File: src/rtl/ln_pkg.sv
// Shared definitions for the Q3.5 natural-log datapath: format constants,
// reference codes and the accumulator state encoding.
package ln_pkg;

  localparam int LN_FRAC_BITS = 5;
  localparam int LN_W         = 8;

  localparam logic [LN_W-1:0] LN_Q_1   = 8'd0;
  localparam logic [LN_W-1:0] LN_Q_255 = 8'd177;

  typedef enum logic {
    ACC  = 1'b0,
    HOLD = 1'b1
  } ln_acc_state_t;

endpackage

File: src/rtl/ln_mean_acc_if.sv
// Sample-in / result-out handshake bundle for ln_mean_acc.
// The slave modport is the accumulator side; master is the producer/consumer side.
interface ln_mean_acc_if #(
  parameter int W = 8
);

  logic         in_valid;
  logic         in_ready;
  logic [W-1:0] in_ln;
  logic         out_valid;
  logic         out_ready;
  logic [W-1:0] out_mean;
  logic [W-1:0] out_min;
  logic [W-1:0] out_max;

  modport slave (
    input  in_valid, in_ln, out_ready,
    output in_ready, out_valid, out_mean, out_min, out_max
  );

  modport master (
    output in_valid, in_ln, out_ready,
    input  in_ready, out_valid, out_mean, out_min, out_max
  );

endinterface

File: src/rtl/ln_mean_acc_minmax_track.sv
// Running min/max register pair. nxt_min/nxt_max present the tracker value
// including the current sample so the block's last sample can be folded in.
module ln_minmax_track #(
  parameter int W = 8
) (
  input  logic         clk,
  input  logic         rst_n,
  input  logic         clear,
  input  logic         en,
  input  logic         first,
  input  logic [W-1:0] d,
  output logic [W-1:0] nxt_min,
  output logic [W-1:0] nxt_max
);

  logic [W-1:0] cur_min;
  logic [W-1:0] cur_max;

  always_comb begin
    nxt_min = cur_min;
    nxt_max = cur_max;
    if (first) begin
      nxt_min = d;
      nxt_max = d;
    end else begin
      if (d < cur_min) nxt_min = d;
      if (d > cur_max) nxt_max = d;
    end
  end

  always_ff @(posedge clk or negedge rst_n) begin
    if (!rst_n) begin
      cur_min <= '0;
      cur_max <= '0;
    end else if (clear) begin
      cur_min <= '0;
      cur_max <= '0;
    end else if (en) begin
      cur_min <= nxt_min;
      cur_max <= nxt_max;
    end
  end

endmodule

File: src/rtl/ln_mean_acc.sv
// Block accumulator for Q3.5 log samples: emits mean, min and max per 2^LOG2_N samples.
// Define LN_MEAN_ROUND_EN for round-half-up mean; default build truncates.
import ln_pkg::*;

module ln_mean_acc #(
  parameter int LOG2_N = 3,
  parameter int W      = LN_W
) (
  input  logic            clk,
  input  logic            rst_n,
  input  logic            clear,
  ln_mean_acc_if.slave    bus
);

  localparam int N  = 1 << LOG2_N;
  localparam int SW = W + LOG2_N;
  localparam int CW = LOG2_N + 1;

  ln_acc_state_t state;
  ln_acc_state_t state_nxt;

  logic [SW-1:0] sum;
  logic [SW-1:0] sum_next;
  logic [CW-1:0] cnt;
  logic [W-1:0]  mean_nxt;
  logic [W-1:0]  min_nxt;
  logic [W-1:0]  max_nxt;
  logic          take;
  logic          done;

  assign bus.in_ready  = (state == ACC) && rst_n;
  assign bus.out_valid = (state == HOLD);

  assign take     = bus.in_valid && bus.in_ready;
  assign done     = take && (cnt == CW'(N - 1));
  assign sum_next = sum + SW'(bus.in_ln);

`ifdef LN_MEAN_ROUND_EN
  // N/2 is zero for LOG2_N = 0, so the single-sample case needs no special path.
  localparam logic [SW-1:0] HALF = SW'(N / 2);
  assign mean_nxt = W'((sum_next + HALF) >> LOG2_N);
`else
  assign mean_nxt = W'(sum_next >> LOG2_N);
`endif

  ln_minmax_track #(
    .W(W)
  ) u_track (
    .clk     (clk),
    .rst_n   (rst_n),
    .clear   (clear || done),
    .en      (take),
    .first   (cnt == '0),
    .d       (bus.in_ln),
    .nxt_min (min_nxt),
    .nxt_max (max_nxt)
  );

  always_comb begin
    state_nxt = state;
    case (state)
      ACC:  if (done) state_nxt = HOLD;
      HOLD: if (bus.out_ready) state_nxt = ACC;
      default: state_nxt = ACC;
    endcase
    if (clear) state_nxt = ACC;
  end

  always_ff @(posedge clk or negedge rst_n) begin
    if (!rst_n) state <= ACC;
    else        state <= state_nxt;
  end

  always_ff @(posedge clk or negedge rst_n) begin
    if (!rst_n) begin
      sum <= '0;
      cnt <= '0;
    end else if (clear || done) begin
      sum <= '0;
      cnt <= '0;
    end else if (take) begin
      sum <= sum_next;
      cnt <= cnt + CW'(1);
    end
  end

  always_ff @(posedge clk or negedge rst_n) begin
    if (!rst_n) begin
      bus.out_mean <= '0;
      bus.out_min  <= '0;
      bus.out_max  <= '0;
    end else if (clear) begin
      bus.out_mean <= '0;
      bus.out_min  <= '0;
      bus.out_max  <= '0;
    end else if (done) begin
      bus.out_mean <= mean_nxt;
      bus.out_min  <= min_nxt;
      bus.out_max  <= max_nxt;
    end
  end

endmodule

File: src/flat_wrapper.sv
// flat-port wrapper written by rule: the top's interface ports become plain ports
module ln_mean_acc_flat 
#(
  parameter int LOG2_N = 3,
  parameter int W      = LN_W
)
  (clk, rst_n, clear, bus_in_valid, bus_in_ln, bus_out_ready, bus_in_ready, bus_out_valid, bus_out_mean, bus_out_min, bus_out_max);
  ln_mean_acc_if #(.W(W)) bus_i ();
  input  logic clk;
  input  logic rst_n;
  input  logic clear;
  input wire logic [$bits(bus_i.in_valid)-1:0] bus_in_valid;
  input wire logic [$bits(bus_i.in_ln)-1:0] bus_in_ln;
  input wire logic [$bits(bus_i.out_ready)-1:0] bus_out_ready;
  output wire logic [$bits(bus_i.in_ready)-1:0] bus_in_ready;
  output wire logic [$bits(bus_i.out_valid)-1:0] bus_out_valid;
  output wire logic [$bits(bus_i.out_mean)-1:0] bus_out_mean;
  output wire logic [$bits(bus_i.out_min)-1:0] bus_out_min;
  output wire logic [$bits(bus_i.out_max)-1:0] bus_out_max;
  assign bus_i.in_valid = bus_in_valid;
  assign bus_i.in_ln = bus_in_ln;
  assign bus_i.out_ready = bus_out_ready;
  assign bus_in_ready = bus_i.in_ready;
  assign bus_out_valid = bus_i.out_valid;
  assign bus_out_mean = bus_i.out_mean;
  assign bus_out_min = bus_i.out_min;
  assign bus_out_max = bus_i.out_max;
  ln_mean_acc #(.LOG2_N(LOG2_N), .W(W)) u_core (.clk(clk), .rst_n(rst_n), .clear(clear), .bus(bus_i));
endmodule
File: config.mk
export PLATFORM = asap7
export DESIGN_NAME = ln_mean_acc_flat
export DESIGN_NICKNAME = d
export VERILOG_FILES = /design/src/rtl/ln_pkg.sv /design/src/rtl/ln_mean_acc_if.sv /design/src/rtl/ln_mean_acc_minmax_track.sv /design/src/rtl/ln_mean_acc.sv /design/src/flat_wrapper.sv
export SDC_FILE = /design/constraint.sdc
export NUM_CORES = 1
export LEC_CHECK = 0
export BUFFER_PORTS_ARGS = -buffer_cell BUFx2_ASAP7_75t_R
export CAP_MARGIN = 10
export CORE_ASPECT_RATIO = 2
export CORE_MARGIN = 1.5
export CORE_UTILIZATION = 59
export CORNER = BC
export CTS_CLUSTER_SIZE = 8
export DETAILED_ROUTE_END_ITERATION = 8
export PLACE_DENSITY = 0.87
export SYNTH_ARGS = -nofsm -noshare
export SYNTH_HDL_FRONTEND = slang
export SYNTH_SLANG_ARGS = --single-unit
File: constraint.sdc
# times in ps, capacitances in fF
create_clock -name clk -period 320 [get_ports clk]
set_input_delay 48 -clock clk [delete_from_list [all_inputs] [get_ports clk]]
set_output_delay 48 -clock clk [all_outputs]
set_load 1 [all_outputs]
[Word level (Yosys, flattened, before mapping)]
Cells that the tools add are included.
Storage, ports and cells
  register bits after elaboration: 56
  input port bits: 13
  output and inout port bits: 26
Cells by class
  add/sub/neg operators: 2
  $lt $le $gt $ge: 2
  equal/unequal tests: 1
  multiplexer cells: 22
  bitwise logic cells: 1
  reduce and logical (&&, ||, !) cells: 7
Operator list (number)
  $mux W8: 14
  $mux W11: 2
  $add A11 B8 Y11: 1
  $gt A8 B8 Y1: 1
  $lt A8 B8 Y1: 1
  $mux W4: 2
  $add A4 B1 Y4 const B: 1
  $eq A4 B3 Y1 const B: 1
  $logic_not A4 Y1: 1
  $reduce_bool A2 Y1: 2
  $logic_and A1 B1 Y1: 3
  $mux W1: 3
  $pmux W1 S2: 1
  $logic_or A1 B1 Y1: 1
  $not A1 Y1: 1

[Depth between registers and ports, before layout]
Gate-level depths: netlist of run 1.
  word-level depth: 7
  mapped depth: 11
  depth with buffers taken out: 11

[Hierarchy]
A second synthesis of run 1 with hierarchy kept.
Second synthesis, totals
  cell total of the unflattened synthesis: 432
  area total of the unflattened synthesis: 61.236 um^2
By module, submodules not included
  ln_mean_acc: times used 1, cells an instance 209, area each 32.630 um^2, seq. area each 15.163 um^2
  ln_minmax_track: times used 1, cells an instance 223, area each 28.606 um^2, seq. area each 6.065 um^2

[Worst setup path before layout of run 1]
OpenSTA, ideal clock, no wires.
  kind: input to register
  from: in bus_in_ln[1]
  to: reg u_core.bus.out_mean[6] (netlist name)
  setup time: 14.8 ps
  arrival time: 257.1 ps
  required time: 305.2 ps
  setup slack: 48.1 ps
  cell stages on the path: 11
  path through: BUFx6f INVx1 FAx1 INVx1 MAJx2 AO221x1 OA211x2 OR3x1 BUFx6f XOR2x2 AO22x1
On the way
  cells in the longest elaborated chain, start to end: 3
RTL lines
  start, declared: line flat_wrapper.sv:13  | input wire logic [$bits(bus_i.in_ln)-1:0] bus_in_ln;
  $add A11 B8 Y11: line ln_mean_acc.sv:36  | assign sum_next = sum + SW'(bus.in_ln);
  $mux W8: line ln_mean_acc.sv:96  | end else if (done) begin
  $mux W8: line ln_mean_acc.sv:92  | end else if (clear) begin
Every way passes these cells. The select of a mux whose other input is x is not followed.
A chain may end at the register's enable or synchronous reset.

[Worst setup path after layout of run 1]
  from: reg u_core.sum[0]
  to: reg u_core.bus.out_mean[6] (netlist name)
On the way
  cells in the longest elaborated chain, start to end: 3
RTL lines
  start, declared: line ln_mean_acc.sv:22  | logic [SW-1:0] sum;
  start signal, assigned: line ln_mean_acc.sv:82  | sum <= sum_next;
  $add A11 B8 Y11: line ln_mean_acc.sv:36
  $mux W8: line ln_mean_acc.sv:96
  $mux W8: line ln_mean_acc.sv:92
Every way passes these cells. The select of a mux whose other input is x is not followed.

==> results by group, run 1 <==
Placed design
  • Placed wire-length estimate: 722 microns
  • Dpl ws: 19.9 ps
  • Routability cong.: 0.542
  • PortBufs: 38

Die
  • Core Box Area: 80.9 sq um
  • Die Ht: 15.8 microns
  • Starting Density: 60.2%
  • Die area: 149 sq um
  • Site Rows: 47
  • IO Pins: 39
  • Die X: 9.42 microns

Setup path
  • Startpoint types: flip-flop
  • R2R depth: 10
  • Crit path from: u_core.sum[0]
  • FF-to-FF setup slack: 42 ps
  • Critical path type: reg -> reg
  • Crit end category: flip-flop
  • Critical path arrival: 311 ps
  • Worst r2r src: u_core.sum[0]
  • Crit-path max FO: 7
  • Required time of the critical path: 353 ps

Timing
  • Tmin final: 278 ps
  • Setup WS post-layout: 41.9 ps
  • Normalized max-slew margin: 58.7%
  • Slew @ Worst Pin: 132 ps
  • Final hold slack: 15.2 ps
  • Fin. Hold Viols: 0
  • Fmax: 3.60 GHz
  • Final setup violation count: 0
  • Setup TNS: 0 ps
  • Unrepaired setup endpoints after global routing: false
  • Fin. max-slew vios: 0
  • Skew final: 3.62 ps
  • Period utilization: 86.9%

Clocking
  • Reg clk slew, reported paths: 22 ps
  • Post-cts resize count: 0
  • Root Driver: BUFx4
  • # hold bufs at CTS: 0
  • CTS tree: done
  • Clock sinks: 56
  • Clk buf depth: 2
  • Clock Latency Late Sink: 46 ps
  • Post-CTS setup buffers: 0
  • CTS H-tree depth: 2
  • Number of CTS-inserted buffers: 5

Worst hold path
  • WHS Path Cells: 3
  • Hold_sp: bus_out_ready
  • HP Class: in -> reg

Route
  • Initial DRT Pass Iterations: 4
  • Initial drt markers: 64
  • Drt via density: 6.56
  • DRC viols: 0
  • Post-DRT Antenna Nets: 0
  • WL per Instance: 1.82 microns
  • Post-Route WL: 936 microns
  • DR vias: 3374

Finish
  • Total Nets Final: 434
  • Layout fillers: 433
  • Layout cell share with drive strength beyond 1: 29.5%
  • ANT cells: 0
  • Area growth syn-to-layout: 14.9%
  • Finished Core Util: 69.1%

Global route
  • Number of global-route vias before repair: 3258
  • Largest net degree at the start of global routing: 58
  • Remaining global-route overflow: 0
  • M3 Use GR: 19.1%
  • Total global-route track usage: 7.85%
  • First-pass GRT wire length: 1.51 mm
  • M4 usage: 1.71%
  • M2 usage: 14.2%
  • Most used routing layer: M3

Pwr
  • Internal power: 0.383 mW
  • Max IR drop VDD: 3.31 mV
  • Clk network pwr share: 23.3%
  • Sequential fraction of design power: 38.0%
  • Switching part of the total: 37.8%
  • Comb power frac: 38.7%
  • Pleak: 26.2 nW
  • PnR Total Power: 0.617 mW
  • P per Cell Area: 11000 nW/um^2
  • Sw Pwr: 0.233 mW

Yosys
  • Post-synth ARST share: 100%
  • Post-synthesis xor/xnor area fraction: 6.98%
  • YS warnings: 1
  • Synthesized-area fraction occupied by adder cells: 2.46%
  • Number of cells produced by synthesis: 336
  • Mean Syn Cell Area: 0.145 sq um
  • Synth cell types: 38
  • Post-synthesis simple-gate area fraction: 14.2%
  • Post-synthesis compound-gate area fraction: 23.2%
  • Most used DFF post-synth: DFFASRHQNx1
  • Syn Std Cell Area: 48.7 sq um
  • Yosys reg bits: 56
  • Area share of the largest cell type after synthesis: 43.6%
  • Sequential area share after synthesis: 43.6%
  • Synth area leader: DFFASRHQNx1
  • Main combinational cell family by area after synthesis: compound AO/OA/AOI/OAI gates
  • Synth area leaders: DFFASRHQNx1, INVx1, AO221x1

Run
  • Max-Cap Viols: 0

Status
  • Outcome: finished clean
[final cells by class]
type	instances	area, sq um	share of cell area (%)
Inverter	63	2.81	5.03
Timing Repair Buffer	41	3.03	5.43
Tap cell	94	2.74	4.90
Clock buffer	6	0.685	1.23
Multi-Input combinational cell	196	22.8	40.7
Clock inverter	2	0.175	0.313
Sequential cell	56	21.2	38.0
Tie cell	56	2.45	4.38
[cell families after synthesis]
| logic type | after synthesis |
|---|---|
| buffers and inverters | 83 |
| xor gates and xnor gates | 21 |
| and+or+nand+nor | 76 |
| DFF | 56 |
| AOI/OAI and AO/OA | 91 |
| other | 1 |
| adders and majority gates | 8 |
[worst max-delay path, stage by stage (launching register included)]
cell and delay, ps:
DFFASRHQNx1 46, INVx1 13, NAND2x1 10, FAx1 17
INVx1 17, MAJx2 25, AO221x1 25, OA211x2 29
OR3x1 37, XOR2x2 31, AO22x1 15
[Yosys cell counts, types with 2 or more instances]
cell type,instances
AO221x1,16
OR2x4,2
AO22x1,13
BUFx6f,4
XOR2x2,8
AOI211x1,2
AO32x2,8
AO32x1,11
OAI21x1,9
OR2x2,8
MAJx2,6
AND4x1,2
OA21x2,7
XNOR2x2,11
NAND2x1,12
INVx1,62
XOR2x1,2
OAI22x1,4
OA211x2,7
FAx1,2
OR3x1,6
AND2x2,14
AO21x1,11
DFFASRHQNx1,56
BUFx2,13
AND3x1,21
NOR2x1,6
BUFx3,3
[power groups by stage]
stage               clock, mW  sequential (mW)  combinational, mW
finish                  0.144            0.234              0.239
global route            0.151            0.236              0.248
CTS                     0.145            0.234              0.238
detailed placement          0            0.240              0.237
global placement            0            0.239              0.234
floorplan                   0            0.231              0.223
[stage by stage]
stage,cells,instance area [sq um]
3_5_place_dp,506,55.0
5_1_grt,514,55.9
4_1_cts,514,55.9
2_1_floorplan,391,51.1
3_3_place_gp,506,55.0
6_report,514,55.9
[per-layer routing]
metal,share of wire (%),wire length [microns],vias up
M7,0,0,-
M6,0,0,0
M5,3.2,30,0
M4,7.5,70,27
M3,59,554,173
M2,30,282,1912
M1,-,-,1262
[worst paths after layout]
check                                             to
max                           u_core.bus.out_mean[6]
min                             u_core.bus.out_valid
max reg2reg                   u_core.bus.out_mean[6]
min reg2reg                   u_core.bus.out_mean[1]
max in group asynchronous     u_core.bus.out_mean[2]
min in group asynchronous  u_core.u_track.cur_min[6]
[sequential cells by signal, summed over array words and instances (netlist names)]
| name | flops |
|---|---|
| u_core.cnt | 4 |
| u_core.u_track.cur_max | 8 |
| u_core.u_track.cur_min | 8 |
| u_core.sum | 11 |
| u_core.bus.out_min | 8 |
| u_core.bus.out_valid | 1 |
| u_core.bus.out_max | 8 |
| u_core.bus.out_mean | 8 |
[cell usage in the layout (no fill, tap or decap), types with 9 or more instances in the layout]
cell type	n
AND2x2	14
AND3x1	21
AO21x1	11
AO221x1	16
AO22x1	13
AO32x1	11
BUFx2	38
DFFASRHQNx1	56
INVx1	62
NAND2x1	12
OAI21x1	9
TIEHIx1	56
XNOR2x2	11
Power figures use the tool's default switching activity.
==> run 2, diff against run 1 <==
- GPL_TIMING_DRIVEN: default -> 0
- RECOVER_POWER: default -> 25
==> results by group, run 2 (synthesis results as in run 1) <==
Placed design
  • Placed Cells: 519
  • Dpl ws: -22.0 ps
  • Placed cell area: 56.3 sq um
  • PortBufs: 34
  • Routability cong.: 0.558
  • Placed wire-length estimate: 769 microns

Clocking
  • CTS tree: done
  • Reg clk slew, reported paths: 23 ps
  • Root Driver: BUFx4
  • CTS H-tree depth: 2
  • Clk buf depth: 2
  • Post-CTS setup buffers: 0
  • Post-cts resize count: 0
  • Clock Latency Late Sink: 45 ps
  • # hold bufs at CTS: 0
  • Clock sinks: 56
  • Number of CTS-inserted buffers: 5

Die
  • Die Ht: 15.8 microns
  • Die X: 9.42 microns
  • IO Pins: 39
  • Site Rows: 47
  • Die area: 149 sq um
  • Core Box Area: 80.9 sq um
  • Starting Density: 60.2%

Status
  • Outcome: finished clean

Finish
  • Post-Layout Inst Area: 57.1 sq um
  • Layout cell share with drive strength beyond 1: 31.6%
  • Top reg by flops: u_core.sum
  • ANT cells: 0
  • Commonest non-fill, non-tap cell in the layout: INVx1
  • Area growth syn-to-layout: 17.4%
  • Total Nets Final: 447
  • Most frequent cells in the layout: INVx1, DFFASRHQNx1, TIEHIx1
  • Max FFs per register: 11
  • Final cell count without fillers: 527

Timing
  • Final hold slack: 15.1 ps
  • Final setup violation count: 0
  • Tmin final: 300 ps
  • Fin. max-slew vios: 0
  • Unrepaired setup endpoints after global routing: false
  • Fmax: 3.33 GHz
  • Slew @ Worst Pin: 206 ps
  • Normalized max-slew margin: 35.7%
  • Fin. Hold Viols: 0
  • Skew final: 4.02 ps
  • Setup WS post-layout: 19.6 ps
  • Period utilization: 93.9%

Global route
  • Number of global-route vias before repair: 3177
  • Remaining global-route overflow: 0
  • Largest net degree at the start of global routing: 59
  • Total global-route track usage: 8.06%
  • First-pass GRT wire length: 1.53 mm

Route
  • Initial drt markers: 122
  • WL M2: 283 microns
  • Drt via density: 6.47
  • WL per Instance: 1.83 microns
  • Highest Signal Layer: M5
  • Post-Route WL: 967 microns
  • M3 wire length: 587 microns
  • DRC viols: 0
  • Post-DRT Antenna Nets: 0
  • Initial DRT Pass Iterations: 4
  • DR vias: 3408
  • M4 WL: 61 microns

Setup path
  • Slowest cell delay on critical path: 67 ps
  • Required time of the critical path: 360 ps
  • Buffers and inverters on the worst path: 1
  • Startpoint types: input pin
  • Critical path type: in -> reg
  • Crit-path cells: BUFx2 -> AND3x1 -> AND3x1 -> AOI21x1 -> AND2x2 -> AO21x1 -> AO32x1
  • FF-to-FF setup slack: 45 ps
  • Slowest-stage cell, CP: BUFx2
  • Worst path most repeated cell: AND3x1
  • Cell family with most CP delay: simple AND/OR/NAND/NOR gates
  • Crit-path max FO: 58
  • Crit end category: flip-flop
  • Critical path arrival: 340 ps

Pwr
  • Max IR drop VDD: 4.14 mV
  • P per Cell Area: 10900 nW/um^2
  • Pleak: 27.4 nW

Worst hold path
  • HP Class: in -> reg

Run
  • Max-Cap Viols: 0
## run 2: changes by cell type in the layout (fill, tap and decap cells not counted), sizes merged
cell | before | now
BUF | 47 | 62
INV | 65 | 63
## run 2: path summary, 6_finish.rpt
check                                            start                        end  cells after the start
worst min register to register  u_core.bus.out_mean[2]     u_core.bus.out_mean[2]                      1
worst max register to register           u_core.sum[0]     u_core.bus.out_mean[6]                     11
min in group asynchronous                        rst_n     u_core.bus.out_mean[4]                      1
worst min-delay path                     bus_out_ready       u_core.bus.out_valid                      3
worst max-delay path                             rst_n  u_core.u_track.cur_min[5]                      7
max in group asynchronous                        rst_n  u_core.u_track.cur_max[0]                      1
## run 2: per-stage QoR
step / setup TNS, ps / power (mW) / util [%]
global placement: -306 / 0.484 / 69.6
CTS: 0 / 0.623 / 70.6
detailed placement: -417 / 0.487 / 69.6
finish: 0 / 0.622 / 70.6
global route: 0 / 0.642 / 70.6
floorplan: 0 / 0.455 / -
## run 2: routing by layer
| layer | GRT usage, % | vias up |
|---|---|---|
| M3 | 20.1 | 176 |
| M4 | 1.46 | 27 |
| M2 | 14.1 | 1917 |
| M1 | - | 1288 |
| M7 | 0 | - |
| M6 | 0 | 0 |
| M5 | 2.65 | 0 |
## run 2: power breakdown
part / internal [mW] / total, mW / switching, mW
Sequential: 0.202 / 0.229 / 0.0269
Clock: 0.0598 / 0.140 / 0.0798
Combinational: 0.133 / 0.254 / 0.121
Total: 0.395 / 0.622 / 0.228
## run 2: area by class of cell
type / count / area (sq um)
fillers: 443 / 23.8
multi-input cells: 196 / 22.8
flip-flops and latches: 56 / 21.2
inverters: 63 / 2.81
well taps: 94 / 2.74
repair buffers: 34 / 2.48
tie cells: 56 / 2.45
plain buffers: 20 / 1.79
clock buffers: 8 / 0.831
## run 2: worst register-to-register path, stage delays in order (launching register included)
cell	delay, ps
DFFASRHQNx1	45
INVx1	13
NAND2x1	10
FAx1	18
INVx1	17
MAJx2	25
AO221x1	26
OA211x2	29
OR3x1	23
BUFx6f	16
XOR2x2	25
AO22x1	16
==> run 3, diff against run 2 <==
- CORE_UTILIZATION: 59 -> 64
- PLACE_DENSITY: 0.87 -> 0.93
- clock period: 320 -> 387 ps (I/O delays scaled with it)
==> results by group, run 3 (synthesis results as in run 1) <==
Timing
  • Setup TNS: 0 ps
  • Tmin final: 308 ps
  • Normalized max-slew margin: 38.5%
  • Period utilization: 79.5%
  • Unrepaired setup endpoints after global routing: false
  • Final setup violation count: 0
  • Skew final: 4.34 ps
  • Slew @ Worst Pin: 197 ps
  • Fin. Hold Viols: 0
  • Fin. max-slew vios: 0
  • Fmax: 3.25 GHz

Global route
  • Total global-route track usage: 8.65%
  • Remaining global-route overflow: 0
  • Largest net degree at the start of global routing: 59
  • Number of global-route vias before repair: 3440
  • First-pass GRT wire length: 1.56 mm

Route
  • M4 WL: 74 microns
  • M3 wire length: 597 microns
  • Initial DRT Pass Iterations: 3
  • Drt via density: 6.44
  • Initial drt markers: 115
  • WL M2: 268 microns
  • WL per Instance: 1.85 microns
  • Post-DRT Antenna Nets: 0
  • DRC viols: 0
  • Post-Route WL: 968 microns
  • DR vias: 3366

Setup path
  • Critical path type: in -> reg
  • Required time of the critical path: 429 ps
  • Startpoint types: input pin
  • Crit-path cells: BUFx2 -> AND3x1 -> AND3x1 -> AOI21x1 -> AND2x2 -> BUFx2 -> AO21x1 -> OA21x2
  • Critical path arrival: 350 ps
  • Crit end category: flip-flop
  • Slowest cell delay on critical path: 69 ps
  • Crit-path max FO: 58
  • Slowest-stage cell, CP: BUFx2

Worst hold path
  • HP Class: in -> reg

Clocking
  • Clk buf depth: 2
  • Post-CTS setup buffers: 0
  • CTS tree: done
  • Post-cts resize count: 0
  • Root Driver: BUFx4
  • Clock Latency Late Sink: 46 ps
  • CTS H-tree depth: 2
  • Clock sinks: 56
  • Number of CTS-inserted buffers: 5
  • # hold bufs at CTS: 0
  • Reg clk slew, reported paths: 24 ps

Die
  • Die Ht: 15.3 microns
  • IO Pins: 39
  • Die area: 140 sq um
  • Die X: 9.17 microns
  • Site Rows: 45
  • Core Box Area: 74.1 sq um
  • Starting Density: 65.6%

Finish
  • Total Nets Final: 447
  • Layout cell share with drive strength beyond 1: 31.6%
  • ANT cells: 0
  • Most frequent cells in the layout: INVx1, DFFASRHQNx1, TIEHIx1
  • Top reg by flops: u_core.sum
  • Commonest non-fill, non-tap cell in the layout: INVx1
  • Max FFs per register: 11
  • Layout fillers: 372
  • Area growth syn-to-layout: 17.1%

Pwr
  • PnR Total Power: 0.512 mW
  • Max IR drop VDD: 2.62 mV
  • P per Cell Area: 9000 nW/um^2
  • Pleak: 27.4 nW

Placed design
  • PortBufs: 34
  • Routability cong.: 0.543
  • Placed wire-length estimate: 784 microns

Status
  • Outcome: finished clean

Run
  • Max-Cap Viols: 0
run 3: through the flow:
stage | instance area, sq um | util, % | setup slack [ps] | cells | hold WS [ps]
final | 56.9 | 76.8 | 79.2 | 523 | 23.8
after global routing | 56.9 | 76.8 | 68.2 | 523 | 21.3
after CTS | 56.9 | 76.8 | 84.1 | 523 | 23.3
after detailed placement | 56.2 | 75.8 | 36.0 | 515 | 38.9
after global placement | 56.2 | 75.8 | 35.7 | 515 | 38.7
after floorplan | 51.1 | - | 105 | 391 | 37.4
run 3: cell type report:
type	count	area (sq um)	share of cell area (%)
multi-input combinational	196	22.8	40.0
sequential	56	21.2	37.3
inverter	63	2.81	4.94
tap	90	2.62	4.61
timing repair buffer	34	2.48	4.35
tie	56	2.45	4.30
buffer	20	1.79	3.15
clock buffer	5	0.510	0.896
clock inverter	3	0.277	0.486
run 3: per-layer routing:
layer	share of wire, %	vias up	global-route usage [%]
M1	-	1288	-
M2	28	1849	14.0
M3	62	200	22.6
M4	7.6	29	1.99
M5	2.8	0	2.48
M6	0	0	0
M7	0	-	0
run 3: worst paths after layout:
check | start | end | slack, ps | cells after the start
max | rst_n | u_core.sum[8] | 79 | 8
min | bus_out_ready | u_core.bus.out_valid | 24 | 3
max reg2reg | u_core.sum[0] | u_core.bus.out_mean[6] | 110 | 11
min reg2reg | u_core.bus.out_mean[2] | u_core.bus.out_mean[2] | 39 | 1
max in group asynchronous | rst_n | u_core.sum[0] | 302 | 1
min in group asynchronous | rst_n | u_core.bus.out_mean[4] | 43 | 1
run 3: critical path: cells and delay by family:
kind	cells	cell delay (ps)
buffers and inverters	2	96
AOI/OAI and AO/OA	3	59
and+or+nand+nor	3	113
run 3: report_power, final:
part           switching (mW)  leakage (nW)  internal (mW)
Clock                  0.0742         0.593         0.0370
Sequential             0.0223          5.82          0.167
Combinational           0.102          21.0          0.110
